[src/rtl/pea_ctrl.sv]
// pea_ctrl: run-time controller for the MxN PE array with shadow/active config banks.
// Optional perf counters are built only when PEA_CTRL_PERF_EN is defined.
module pea_ctrl #(
    parameter int M            = 4,
    parameter int N            = 4,
    parameter int N_CFG_BITS   = 32,
    parameter int ITER_W       = 16,
    parameter int DRAIN_CYCLES = 3
) (
    input  logic                           clk_i,
    input  logic                           rst_n_i,
    input  logic                           cfg_valid_i,
    output logic                           cfg_ready_o,
    input  logic [N_CFG_BITS-1:0]          cfg_data_i,
    input  logic                           cfg_clear_i,
    output logic                           cfg_full_o,
    input  logic                           start_i,
    input  logic [ITER_W-1:0]              iter_count_i,
    input  logic                           abort_i,
    input  logic                           stall_i,
    output logic [M*N*N_CFG_BITS-1:0]      pe_cfg_o,
    output logic                           pea_en_o,
    output logic                           issue_o,
    output logic                           busy_o,
    output logic                           done_o,
    output logic                           err_o,
    output logic [31:0]                    run_cycles_o,
    output logic [31:0]                    stall_cycles_o
);
    localparam int NW = M * N;
    localparam int CW = (NW > 1) ? $clog2(NW) : 1;

    typedef enum logic [1:0] {IDLE, RUN, DRAIN} state_t;

    state_t                     r_state;
    logic [N_CFG_BITS-1:0]      r_shadow [NW];
    logic [NW*N_CFG_BITS-1:0]   r_active;
    logic [CW-1:0]              r_word_cnt;
    logic                       r_full;
    logic                       r_init;
    logic                       r_done;
    logic                       r_err;
    logic                       r_busy;
    logic [ITER_W-1:0]          r_iter_left;
    logic [3:0]                 r_drain_cnt;
    logic [NW*N_CFG_BITS-1:0]   w_shadow_flat;
    logic                       w_accept;
    logic                       w_commit;
    logic                       w_last_word;

    // r_init holds ready low until the first edge after reset release
    assign cfg_ready_o = r_init && !r_full && !cfg_clear_i;
    assign w_accept    = cfg_valid_i && cfg_ready_o;
    assign w_last_word = r_word_cnt == CW'(NW - 1);
    assign w_commit    = (r_state == IDLE) && start_i && r_full && !abort_i;
    assign cfg_full_o  = r_full;
    assign pe_cfg_o    = r_active;
    assign pea_en_o    = (r_state != IDLE) && !stall_i;
    assign issue_o     = (r_state == RUN) && !stall_i;
    assign busy_o      = r_busy;
    assign done_o      = r_done;
    assign err_o       = r_err;

    // flatten the shadow bank so a commit is a single wide copy, PE0 in LSBs
    always_comb begin
        w_shadow_flat = '0;
        for (int i = 0; i < NW; i++)
            w_shadow_flat[i*N_CFG_BITS +: N_CFG_BITS] = r_shadow[i];
    end

    // shadow bank: accepted words land at the current arrival index
    always_ff @(posedge clk_i or negedge rst_n_i) begin
        if (!rst_n_i) begin
            for (int i = 0; i < NW; i++)
                r_shadow[i] <= '0;
        end else if (w_accept) begin
            r_shadow[r_word_cnt] <= cfg_data_i;
        end
    end

    // word counter and full flag; clear and commit both empty the shadow bank
    always_ff @(posedge clk_i or negedge rst_n_i) begin
        if (!rst_n_i) begin
            r_init     <= 1'b0;
            r_word_cnt <= '0;
            r_full     <= 1'b0;
        end else begin
            r_init <= 1'b1;
            if (cfg_clear_i || w_commit) begin
                r_word_cnt <= '0;
                r_full     <= 1'b0;
            end else if (w_accept) begin
                r_word_cnt <= w_last_word ? '0 : r_word_cnt + CW'(1);
                r_full     <= w_last_word;
            end
        end
    end

    // active bank only changes on a committed start
    always_ff @(posedge clk_i or negedge rst_n_i) begin
        if (!rst_n_i)
            r_active <= '0;
        else if (w_commit)
            r_active <= w_shadow_flat;
    end

    // kernel sequencer: issue phase, drain phase, single-cycle done/err pulses
    always_ff @(posedge clk_i or negedge rst_n_i) begin
        if (!rst_n_i) begin
            r_state     <= IDLE;
            r_iter_left <= '0;
            r_drain_cnt <= '0;
            r_done      <= 1'b0;
            r_err       <= 1'b0;
            r_busy      <= 1'b0;
        end else begin
            r_done <= 1'b0;
            r_err  <= 1'b0;
            if (abort_i) begin
                r_state <= IDLE;
                r_busy  <= 1'b0;
            end else begin
                case (r_state)
                    IDLE: begin
                        if (start_i && r_full) begin
                            r_iter_left <= iter_count_i;
                            if (iter_count_i != '0) begin
                                r_state <= RUN;
                                r_busy  <= 1'b1;
                            end else begin
                                r_done <= 1'b1;
                            end
                        end else if (start_i) begin
                            r_err <= 1'b1;
                        end
                    end
                    RUN: begin
                        if (!stall_i) begin
                            r_iter_left <= r_iter_left - ITER_W'(1);
                            if (r_iter_left == ITER_W'(1)) begin
                                if (DRAIN_CYCLES > 0) begin
                                    r_state     <= DRAIN;
                                    r_drain_cnt <= 4'(DRAIN_CYCLES);
                                end else begin
                                    r_state <= IDLE;
                                    r_busy  <= 1'b0;
                                    r_done  <= 1'b1;
                                end
                            end
                        end
                    end
                    DRAIN: begin
                        if (!stall_i) begin
                            r_drain_cnt <= r_drain_cnt - 4'd1;
                            if (r_drain_cnt == 4'd1) begin
                                r_state <= IDLE;
                                r_busy  <= 1'b0;
                                r_done  <= 1'b1;
                            end
                        end
                    end
                    default: begin
                        r_state <= IDLE;
                        r_busy  <= 1'b0;
                    end
                endcase
            end
        end
    end

`ifdef PEA_CTRL_PERF_EN
    logic [31:0] r_run_cycles;
    logic [31:0] r_stall_cycles;

    // saturating perf counters, cleared on commit, frozen while idle
    always_ff @(posedge clk_i or negedge rst_n_i) begin
        if (!rst_n_i) begin
            r_run_cycles   <= '0;
            r_stall_cycles <= '0;
        end else if (w_commit) begin
            r_run_cycles   <= '0;
            r_stall_cycles <= '0;
        end else if (r_state != IDLE) begin
            r_run_cycles   <= r_run_cycles + {31'd0, ~&r_run_cycles};
            r_stall_cycles <= r_stall_cycles + {31'd0, stall_i && ~&r_stall_cycles};
        end
    end

    assign run_cycles_o   = r_run_cycles;
    assign stall_cycles_o = r_stall_cycles;
`else
    assign run_cycles_o   = '0;
    assign stall_cycles_o = '0;
`endif

endmodule
[config.mk]
export PLATFORM = ihp-sg13g2
export DESIGN_NAME = pea_ctrl
export DESIGN_NICKNAME = d
export VERILOG_FILES = /design/src/rtl/pea_ctrl.sv
export SDC_FILE = /design/constraint.sdc
export NUM_CORES = 1
export LEC_CHECK = 0
export BUFFER_PORTS_ARGS = -buffer_cell sg13g2_buf_2
export CELL_PAD_IN_SITES_DETAIL_PLACEMENT = 1
export CELL_PAD_IN_SITES_GLOBAL_PLACEMENT = 1
export CORE_MARGIN = 20
export CORE_UTILIZATION = 49
export CTS_CLUSTER_SIZE = 5
export DETAILED_ROUTE_END_ITERATION = 10
export PLACE_DENSITY_LB_ADDON = 0.1
export SLEW_MARGIN = 30
export SYNTH_ARGS = -nofsm -noshare
export SYNTH_HDL_FRONTEND = slang
export SYNTH_SLANG_ARGS = --single-unit
[constraint.sdc]
create_clock -name clk_i -period 1.9 [get_ports clk_i]
set_input_delay 0.38 -clock clk_i [delete_from_list [all_inputs] [get_ports clk_i]]
set_output_delay 0.38 -clock clk_i [all_outputs]
set_load 0.05 [all_outputs]
Word level (Yosys, flattened, before mapping)

Index checks and enable logic that the tools add are counted.
Widths: inputs -> output; s select.

Flip-flop bits (word level): 1,055
Input port bits: 55
Output and inout port bits: 583
Logic and storage cells: 113

Add/subtract/negate cells: 3
Magnitude comparators: 2
Eq/ne operators: 16
Multiplexer cells: 39
Bitwise gates (word level): 2
Reductions and logical operators: 25

Operators with widths:

| kind                  | number |
|---|---|
| $bwmux 512            | 1 |
| $demux 32 s4          | 1 |
| $mux 16               | 2 |
| $mux 32               | 1 |
| $pmux 16 s2           | 1 |
| $mux 4                | 6 |
| $eq 16x1->1 const B   | 1 |
| $mux 1                | 16 |
| $reduce_bool 16->1    | 1 |
| $sub 16x1->16 const B | 1 |
| $mux 2                | 7 |
| $logic_and 1x1->1     | 10 |
| $reduce_and 5->1      | 2 |
| $ne 3x2->1 const B    | 3 |
| $ne 3x3->1 const B    | 3 |
| $pmux 4 s2            | 1 |
| $reduce_bool 2->1     | 4 |
| $ne 2x2->1 const B    | 3 |
| $pmux 2 s3            | 1 |
| $reduce_and 6->1      | 1 |
| $ge 5x5->1 const B    | 1 |
| $lt 5x1->1 const B    | 1 |
| $not 4->5             | 1 |
| $add 4x1->4 const B   | 1 |
| 13 further kinds      | 17 |

Longest topological paths before layout

Gate-level depths: netlist of run 1.

Word-level depth: 6
Gate-level depth with buffers: 9
Gate-level depth less buffers: 4

Least setup slack after synthesis of run 1

Ideal clock, no wire load.

Kind: input to register
Start: input cfg_clear_i
End: register r_shadow[257] (netlist bit)
Setup time: 0.122 ns
Arrival time: 1.313 ns
Required time: 1.778 ns
Path slack: 0.464 ns
Stages: 8
Path buffers: 4
Cell sequence: buf_16 -> or2_2 -> buf_8 -> nor4_2 -> and3_2 -> buf_8 -> buf_16 -> mux2_1

Word-level cells in the longest chain between the ends: 3

RTL lines:

| element                       | RTL line | source |
|---|---|---|
| start, declared               | 15       | `input logic cfg_clear_i,` |
| $logic_not 1->1               | 52       | `assign cfg_ready_o = r_init && !r_full && !cfg_clear_i;` |
| $logic_and 1x1->1             | 52       |  |
| $logic_and 1x1->1             | 53       | `assign w_accept = cfg_valid_i && cfg_ready_o;` |
| end signal, assigned by index | 77       | `r_shadow[r_word_cnt] <= cfg_data_i;` |
| end, declared                 | 36       | `logic [N_CFG_BITS-1:0] r_shadow [NW];` |

No other way between the ends.
A chain may end at the register's enable or synchronous reset.

Worst setup path after layout of run 1

Start: register r_state[0]
End: output issue_o

Word-level cells in the longest chain between the ends: 2

RTL lines:

| element                | RTL line | source |
|---|---|---|
| start, declared        | 35       | `state_t r_state;` |
| start signal, assigned | 110      | `r_state <= IDLE;` |
| start signal, assigned | 120      | `r_state <= IDLE;` |
| start signal, assigned | 128      | `r_state <= RUN;` |
| $eq 2x1->1             | 59       | `assign issue_o = (r_state == RUN) && !stall_i;` |
| $logic_and 1x1->1      | 59       |  |
| end, declared          | 23       | `output logic issue_o,` |

No other way between the ends.

==> results by stage, run 1 <==
Power:
- In this run the power spent charging and discharging nets is ~9200 uW.
- Of the total power, the share spent switching nets is 15.1%.
- Cell internal power was estimated by the tool at 51800 uW.
- The relative contribution of sequential cells to total power is ~51%.
- IR analysis of the VDD net gives a maximum drop of around 15 mV.
- Combinational cells account for under 10% of the total power.
- The power density of the placed cells is ~640 mW/mm2.
- The leakage power is around 4.2 uW.
- Of the total power, the clock network draws a little under half.

Timing:
- Across all setup checks in the final design, the least slack found is roughly 0.18 ns.
- The worst hold slack after final layout is ~0.14 ns.
- Measured against its own limit, the worst slew margin works out to 82.0%.
- Setup repair after global routing left no endpoint under its margin.
- The count of endpoints failing hold in the final timing report is 0.
- The number of endpoints failing setup at the final stage is 0.
- The max-fanout violation count is 1.
- The clock period minus final worst setup slack is between 1.5 and 2 ns.
- After layout, the worst path uses between 90% and 100% of the clock period.
- For this run, the top clock speed supported by timing is 0.580 GHz.
- The final clock skew is roughly 0.013 ns.
- The actual transition at the worst max-transition pin is about 0.45 ns.
- The number of pins exceeding their max-slew limit in the final report was 0.
- The final sum of negative setup slack is 0 ns.

Clocking:
- TritonCTS built the clock tree.
- The number of gates resized after CTS is 0.
- The sink count of the clock tree is 1055.
- At the later pin of the worst-skew pair, clock insertion delay measures between 0.4 and 0.5 ns.
- Clock tree synthesis inserted a total of between 200 and 300 buffers.
- Post-CTS timing repair inserted 0 buffers for setup.
- CTS built an H-tree with a depth of 5.
- The tree is rooted in a buf_16.
- The number of hold buffers added after CTS was 0.
- No sink is reached through more buffers than the 4 on the longest clock path.
- Clock-pin slew was measured on the worst setup and hold paths at 0.02 ns.

Setup path:
- The sort of element at the end of the critical path is an output pin.
- Of all nets on the critical path, the largest fanout is 8.
- STA puts the critical path data required time at 1.52 ns.
- The category of the worst setup path launch point is a flop.
- Data on the critical path arrives at its endpoint at about 1.3 ns.
- The classification of the worst setup path is reg -> out.

Floorplanning:
- The die boundary width is between 400 and 500 um.
- The die extent in y is approximately 440 um.
- The floorplan step defined a die boundary enclosing ~0.19 mm2.
- In this run the count of I/O pins placed on the die edge is 638.
- The number of placement rows is about 100.
- The tapcell count is 0.
- The floorplan core area is roughly 0.15 mm2.
- For this configuration, the core starts out at a cell density of between 40% and 50%.

Global routing:
- The via count of the first global-routing pass is about 28000.
- The initial antenna violation count came to 0.
- The maximum number of pins on one net before global-route repair is 17.
- The total overflow left after global routing is 0.
- The first global-routing pass estimated ~250 mm of wire.
- The global routing usage summed across all routing layers is a little under an eighth.

Status:
- The flow ran to the end, but the final reports show violations.
- The final reports fail on fanout limit.

Synthesis:
- After synthesis, the netlist uses 38 different library cells.
- The sequential-to-total area share from yosys stat is 67.6%.
- The number of instances in the synthesized netlist is ~2600.
- The cell area after technology mapping is about 0.076 mm2.
- The number of flip-flops and latches in the synthesized netlist is 1055.
- The average cell area after synthesis is about 29 um2.
- For this run, the number of Yosys warnings is 1.

Placement:
- The cell area reported after detailed placement is slightly above 0.08 mm2.
- At the placement stage, the worst setup path has a slack of about 0.069 ns.
- The congestion estimate from routability-driven global placement came to around 0.6.
- The final HPWL from detailed placement is approximately 130 mm.
- The number of buffers inserted by port buffering is approximately 570.

Detailed routing:
- The detail-routed net length per standard cell is approximately 46 um.
- The Metal4 routed wirelength is about 1.4 mm.
- The first detailed-routing pass took 4 iterations.
- In this run, the number of DRC markers left after iteration 0 of detailed routing was around 1100.
- The Metal3 wire length is roughly 80 mm.
- The residual DRC count is 0.
- After detailed routing, the number of vias per cell comes to approximately 6.5.
- The final wirelength is ~170 mm.
- Once detail routing completed, the nets flagged for antenna violations numbered 0.
- The final route contains roughly 24000 vias.
- The total routed wire length on the Metal2 layer is 89.0 mm.

Finish:
- The final core area utilization is approximately three fifths.
- The area overhead of the layout relative to synthesis is 24.1%.
- The design area is between 0.09 and 0.1 mm2.
- Cells with a size suffix above 1 make up around a quarter of the layout.
- The final-stage net count is roughly 3800.
- The count of antenna diodes in the layout is 0.

Flow run:
- The number of max-cap violations is 0.

Worst hold path:
- In this run the worst hold path is classified as in -> reg.
## metal layers
layer   share of wire (%)  global-route usage, %  vias up
Metal3                 47                   19.5      175
Metal4               0.83                  0.128        3
Metal2                 52                   26.8    11735
Metal1                  -                      -    12136
Metal5             0.0082                      0        -
## logic make-up (layout without fill, tap and decap cells)
logic type | Yosys count | after routing | share of synthesized area [%]
flip-flops | 1055 | 1055 | 67.6
multiplexers | 1027 | 1027 | 24.4
buffers and inverters | 306 | 1369 | 5.38
AND/OR/NAND/NOR | 135 | 135 | 1.72
AO/OA/AOI/OAI | 65 | 65 | 0.858
XOR/XNOR | 3 | 3 | 0.0569
other | 2 | 65 | 0.0190
## worst max-delay path: stages, from the launching register on
cell	delay [ns]
dfrbpq_1	0.21
buf_1	0.16
nand2b_1	0.28
nor2_1	0.10
buf_2	0.17
## cells in the mapped netlist
| library cell | number | area share, % |
|---|---|---|
| dfrbpq_1 | 1055 | 68 |
| mux2_1 | 1021 | 24 |
| buf_1 | 141 | 1.3 |
| buf_4 | 66 | 1.3 |
| buf_8 | 46 | 1.4 |
| o21ai_1 | 33 | 0.39 |
| nor2_1 | 24 | 0.23 |
| buf_2 | 23 | 0.27 |
| nand2_1 | 20 | 0.19 |
| buf_16 | 17 | 1.0 |
| nor3_1 | 14 | 0.17 |
| inv_1 | 13 | 0.093 |
| a22oi_1 | 12 | 0.17 |
| nand3_1 | 12 | 0.14 |
| a21oi_1 | 10 | 0.12 |
| and2_1 | 9 | 0.11 |
| nand2b_1 | 9 | 0.11 |
| nor4_1 | 9 | 0.13 |
| nand4_1 | 7 | 0.10 |
| mux2_2 | 6 | 0.16 |
| a21o_1 | 5 | 0.083 |
| a221oi_1 | 5 | 0.095 |
| nor4_2 | 5 | 0.14 |
| or4_1 | 5 | 0.095 |
| nor2b_1 | 4 | 0.047 |
| or2_1 | 4 | 0.047 |
| and4_1 | 3 | 0.057 |
| nand2_2 | 3 | 0.043 |
| xnor2_1 | 3 | 0.057 |
| and3_2 | 1 | 0.017 |
| nand2b_2 | 1 | 0.019 |
| nand3b_1 | 1 | 0.017 |
| nor2_2 | 1 | 0.014 |
| nor3_2 | 1 | 0.021 |
| or2_2 | 1 | 0.014 |
| or3_1 | 1 | 0.017 |
| tiehi | 1 | 0.0095 |
| tielo | 1 | 0.0095 |
## registers in the layout, summed over array words and instances (netlist names)
register     count
pe_cfg_o       512
r_iter_left     16
busy_o           1
r_init           1
r_word_cnt       4
cfg_full_o       1
done_o           1
r_state          2
err_o            1
r_shadow       512
r_drain_cnt      4
## cell type report
cell class	instances	area, um2
tie cells	65	472
inverters	13	70.8
repair buffers	1083	9640
fillers	7855	58700
multi-input cells	1230	20700
clock buffers	273	12400
flip-flops and latches	1055	51700
## metrics by stage
step | instances | power (uW)
floorplan | 2656 | 31700
global placement | 3445 | 32300
detailed placement | 3446 | 32400
CTS | 3719 | 61200
global route | 3719 | 62200
finish | 3719 | 61100
## placed cells by master, fill, tap and decap left out, types with 9 or more instances in the layout
cell type and count:
a21oi_1 10, a22oi_1 12, and2_1 9, buf_1 394
buf_16 274, buf_2 640, buf_4 22, buf_8 26
dfrbpq_1 1055, inv_1 13, mux2_1 1021, nand2_1 20
nand2b_1 9, nand3_1 12, nor2_1 24, nor3_1 14
nor4_1 9, o21ai_1 33, tielo 64
## power groups by stage
stage	combinational [uW]	sequential, uW	clock [uW]
floorplan	744	31000	0
global placement	1230	31100	0
detailed placement	1280	31100	0
CTS	1290	30900	29100
global route	1420	30900	29900
finish	1290	30900	28900
## path summary, 6_finish.rpt
| path | slack, ns | cells past startpoint | startpoint | endpoint |
|---|---|---|---|---|
| min | 0.14 | 3 | start_i | err_o |
| max | 0.18 | 4 | r_state[0] | issue_o |
| min reg2reg | 0.31 | 1 | r_shadow[380] | pe_cfg_o[156] |
| min in group asynchronous | 0.36 | 3 | rst_n_i | pe_cfg_o[370] |
| max in group asynchronous | 0.94 | 5 | rst_n_i | pe_cfg_o[115] |
| max reg2reg | 0.28 | 7 | r_state[1] | pe_cfg_o[391] |
No activity file was read; power rests on OpenSTA's default activity.
==> run 2, diff against run 1 <==
--- a/config.mk
+++ b/config.mk
@@ -5,11 +5,12 @@
 export SDC_FILE = /design/constraint.sdc
 export NUM_CORES = 1
 export LEC_CHECK = 0
+export ABC_AREA = 1
 export BUFFER_PORTS_ARGS = -buffer_cell sg13g2_buf_2
 export CELL_PAD_IN_SITES_DETAIL_PLACEMENT = 1
 export CELL_PAD_IN_SITES_GLOBAL_PLACEMENT = 1
 export CORE_MARGIN = 20
-export CORE_UTILIZATION = 49
+export CORE_UTILIZATION = 48
 export CTS_CLUSTER_SIZE = 5
 export DETAILED_ROUTE_END_ITERATION = 10
 export PLACE_DENSITY_LB_ADDON = 0.1
==> results by stage, run 2 <==
Timing:
- The post-layout worst setup margin is 0.274 ns (+0.0968 ns).
- The clock period minus final worst setup slack was 1.63 ns (-0.0968 ns).
- The number of pins exceeding their max-slew limit in the final report was 0 (unchanged).
- The post-route clock period utilization is 85.6% (-5.1 points).
- The final sum of negative setup slack is 0 ns (unchanged).
- The count of endpoints failing hold in the final timing report is 0 (unchanged).
- The max-fanout violation count is 1 (unchanged).
- The actual transition at the worst max-transition pin was 0.525 ns (+0.0739 ns).
- The final clock skew came to 0.0131 ns (+0.000157 ns).
- Setup repair after global routing left no endpoint under its margin.
- The worst-case headroom to the max-slew limit came to 79.0% (-2.9 points).
- The highest attainable clock frequency is 0.615 GHz (+6.0%).
- The number of endpoints failing setup at the final stage is 0 (unchanged).

Finish:
- The layout cell share with drive strength beyond 1 is 24.0% (-2.4 points).
- The area growth from synthesis to layout is 25.5%.
- The final-stage net count came to 4423 (+18%).
- The most common cell after layout, fill and taps aside is dfrbpq_1.
- The count of antenna diodes in the layout is 0 (unchanged).
- The count of placed standard cells in the final layout, fillers left out came to 4379 (+18%).
- In the layout the commonest cells are dfrbpq_1, buf_2, nand2_1.

Worst hold path:
- The worst hold path endpoint is err_o.
- The cell count of the worst hold path is 2 (-1).
- The tightest min-delay check is of the in -> reg type.
- The worst hold path startpoint is start_i.

Floorplanning:
- The tapcell count came to 0 (unchanged).
- The starting density of the core is 48.5% (-1.3 points).
- The number of placement rows is 104 (+0.97%).
- The floorplan core area is 0.156 mm2 (+1.5%).
- The die boundary width is 437 um (+0.43%).
- The overall die area was 0.191 mm2 (+0.86%).
- The count of pins on the block boundary came to 638 (unchanged).
- The die extent in y is 437 um (+0.43%).

Synthesis:
- The number of instances in the synthesized netlist is 3154 (+22%).
- The area share of the largest cell type after synthesis is 68.3% (+0.76 points).
- The cell area after technology mapping is 0.0756 mm2 (-1.1%).
- The flip-flop cell with the highest count after synthesis is dfrbpq_1.
- The sequential-to-total area share from yosys stat is 68.3% (+0.76 points).
- dfrbpq_1 takes more of the synthesized area than any other cell.
- After synthesis, the most frequently instantiated cells are dfrbpq_1, nand2_1, o21ai_1, mux2_1, buf_1.
- By area the synthesized netlist is led by dfrbpq_1, mux2_1, o21ai_1.
- The count of different cell masters after synthesis is 30 (-21%).
- The number of flip-flops and latches in the synthesized netlist was 1055 (unchanged).
- The average cell area after synthesis is 24.0 um2 (-19%).
- The number of warnings printed during yosys synthesis is 1 (unchanged).
- dfrbpq_1 is the most common cell in the netlist.

Setup path:
- The data arrival time of the worst path came to 1.25 ns (-0.09 ns).
- The category of the worst setup path launch point is a flop.
- The largest fanout on the critical path is 6 (-2).
- The critical path's top delay family is buffers and inverters.
- The worst setup path is captured at an output pin.
- The delay of the slowest cell on the worst path is 0.21 ns (-0.07 ns).
- In this run the critical register-to-register path is captured at r_shadow[172].
- The critical path goes through inv_2, nor2_2, inv_4, nor2_1, buf_2.
- The worst-case reg-to-reg path depth was 10 (+3).
- The buffers plus inverters on the worst setup path is 3 (+1).
- The internal reg-to-reg setup slack is 0.30 ns (+0.02 ns).
- The largest individual stage delay along the critical path comes from the cell dfrbpq_1.
- The classification of the worst setup path is reg -> out.
- The origin of the critical flop-to-flop path is cfg_full_o.
- The required arrival time at the worst endpoint is 1.52 ns (about the same).

Placement:
- The number of buffers inserted by port buffering came to 573 (unchanged).
- The number of cells in the design after placement is 4106 (+19%).
- The final estimated routing congestion in global placement is 0.566 (-4.4%).
- The post-placement setup slack is 0.0226 ns (-0.0462 ns).
- The final HPWL from detailed placement is 141 mm (+5.9%).

Clocking:
- The clock input transition at the sequential cells of the worst setup and hold paths is 0.02 ns (about the same).
- The sink count of the clock tree was 1055 (unchanged).
- The count of hold buffers inserted by post-cts repair is 0 (unchanged).
- The root cell of the clock tree is buf_16.
- The number of clock buffers inserted by TritonCTS was 260 (unchanged).
- The insertion delay to the later sink of the worst-skew pair is 0.42 ns (about the same).
- The number of levels the H-tree was split into is 5 (unchanged).
- The number of setup buffers added after CTS was 0 (unchanged).
- The buffer levels on the longest clock path came to 4 (unchanged).
- TritonCTS built the clock tree.
- The number of gates resized after CTS came to 0 (unchanged).

Detailed routing:
- The final wirelength came to 183 mm (+7.4%).
- The residual DRC count is 0 (unchanged).
- The detail-routed net length per standard cell was 41.9 um (-8.8%).
- The via count came to 27975 (+16%).
- The DRC marker count from the first detailed-route iteration was 1374 (+29%).
- The antenna violation net count after detailed routing is 0 (unchanged).
- The via density per instance came to 6.39 (-1.2%).
- The total iterations of the first detailed-routing run is 6 (+2).

Status:
- The final reports fail on fanout limit.
- The run finished, with violations left.

Power:
- The design internal power is 52400 uW (+1.1%).
- The clock share of power is 46.5% (-0.8 points).
- The combinational group share of total power is 3.1% (+1.0 points).
- The net switching fraction of the power was 15.9% (+0.81 points).
- The leakage power is 4.26 uW (+0.35%).
- The power density of the placed cells is 657 mW/mm2 (+2.1%).
- The relative contribution of sequential cells to total power is 50.4% (about the same).
- The peak supply drop came to 26.7 mV (+76%).
- The power dissipated by switching net loads is 9930 uW (+7.6%).

Global routing:
- The total global routing overflow is 0 (unchanged).
- The via count of the first global-routing pass is 30298 (+9.9%).
- The global-route wire length before repair is 262 mm (+6.8%).
- The maximum number of pins on one net before global-route repair is 17 (unchanged).
- The global routing usage summed across all routing layers is 12.1% (+0.66 points).
- The initial antenna violation count is 0 (unchanged).

Flow run:
- The number of max-cap violations is 0 (unchanged).
[run 2: layout make-up]
type,instances,area (um2)
Sequential cell,1055,51700
Timing Repair Buffer,1171,10500
Fill cell,8528,61000
Tie cell,65,472
Clock buffer,273,12400
Inverter,65,365
Multi-Input combinational cell,1750,19500
[run 2: worst max-delay path by stage]
| stage | start | to | depth (start not counted) |
|---|---|---|---|
| after floorplan | cfg_clear_i | r_shadow[10] | 8 |
| after global placement | cfg_clear_i | r_shadow[178] | 11 |
| after detailed placement | cfg_clear_i | r_shadow[169] | 10 |
| after CTS | r_state[0] | issue_o | 5 |
| after global routing | r_state[0] | issue_o | 5 |
| final | r_state[0] | issue_o | 5 |
[run 2: metrics by stage]
| step | area [um2] | power, uW | util, % | hold WS (ns) |
|---|---|---|---|---|
| detailed placement | 82500 | 33500 | 52.9 | 0.282 |
| floorplan | 76100 | 32500 | - | 0.266 |
| global route | 94900 | 63500 | 60.9 | 0.0488 |
| global placement | 82500 | 33400 | 52.9 | 0.277 |
| finish | 94900 | 62400 | 60.9 | 0.132 |
| CTS | 94900 | 62400 | 60.9 | 0.0606 |
[run 2: worst reg2reg max path: stages, from the launching register on]
cell and delay, ns:
dfrbpq_1 0.23, nor3_2 0.12, nand2_1 0.07, buf_1 0.16
nor3_2 0.22, nand2_1 0.11, buf_4 0.15, buf_1 0.14
buf_1 0.15, nand2_1 0.08, o21ai_1 0.05
[run 2: power by group through the flow]
stage	sequential (uW)	combinational, uW	clock, uW
finish	31400	1920	29000
global route	31500	2130	30000
CTS	31400	1920	29100
detailed placement	31600	1900	0
global placement	31600	1800	0
floorplan	31500	1040	0
[run 2: per-layer routing]
metal   vias to the layer above  GRT usage, %  part of all wire [%]  routed length [um]
Metal2                    13712          29.0                    53               97100
Metal4                        2         0.311                   1.7                3130
Metal5                        -             0                 0.013                  23
Metal1                    13908             -                     -                   -
Metal3                      353          20.0                    45               83300
[run 2: logic make-up (layout without fill, tap and decap cells)]
family	count (synthesis)	in the layout	synth area share [%]
multiplexers	512	512	12.3
AND/OR/NAND/NOR	677	677	6.72
buffers and inverters	347	1509	5.89
other	2	65	0.0192
AO/OA/AOI/OAI	561	561	6.75
flip-flops	1055	1055	68.3
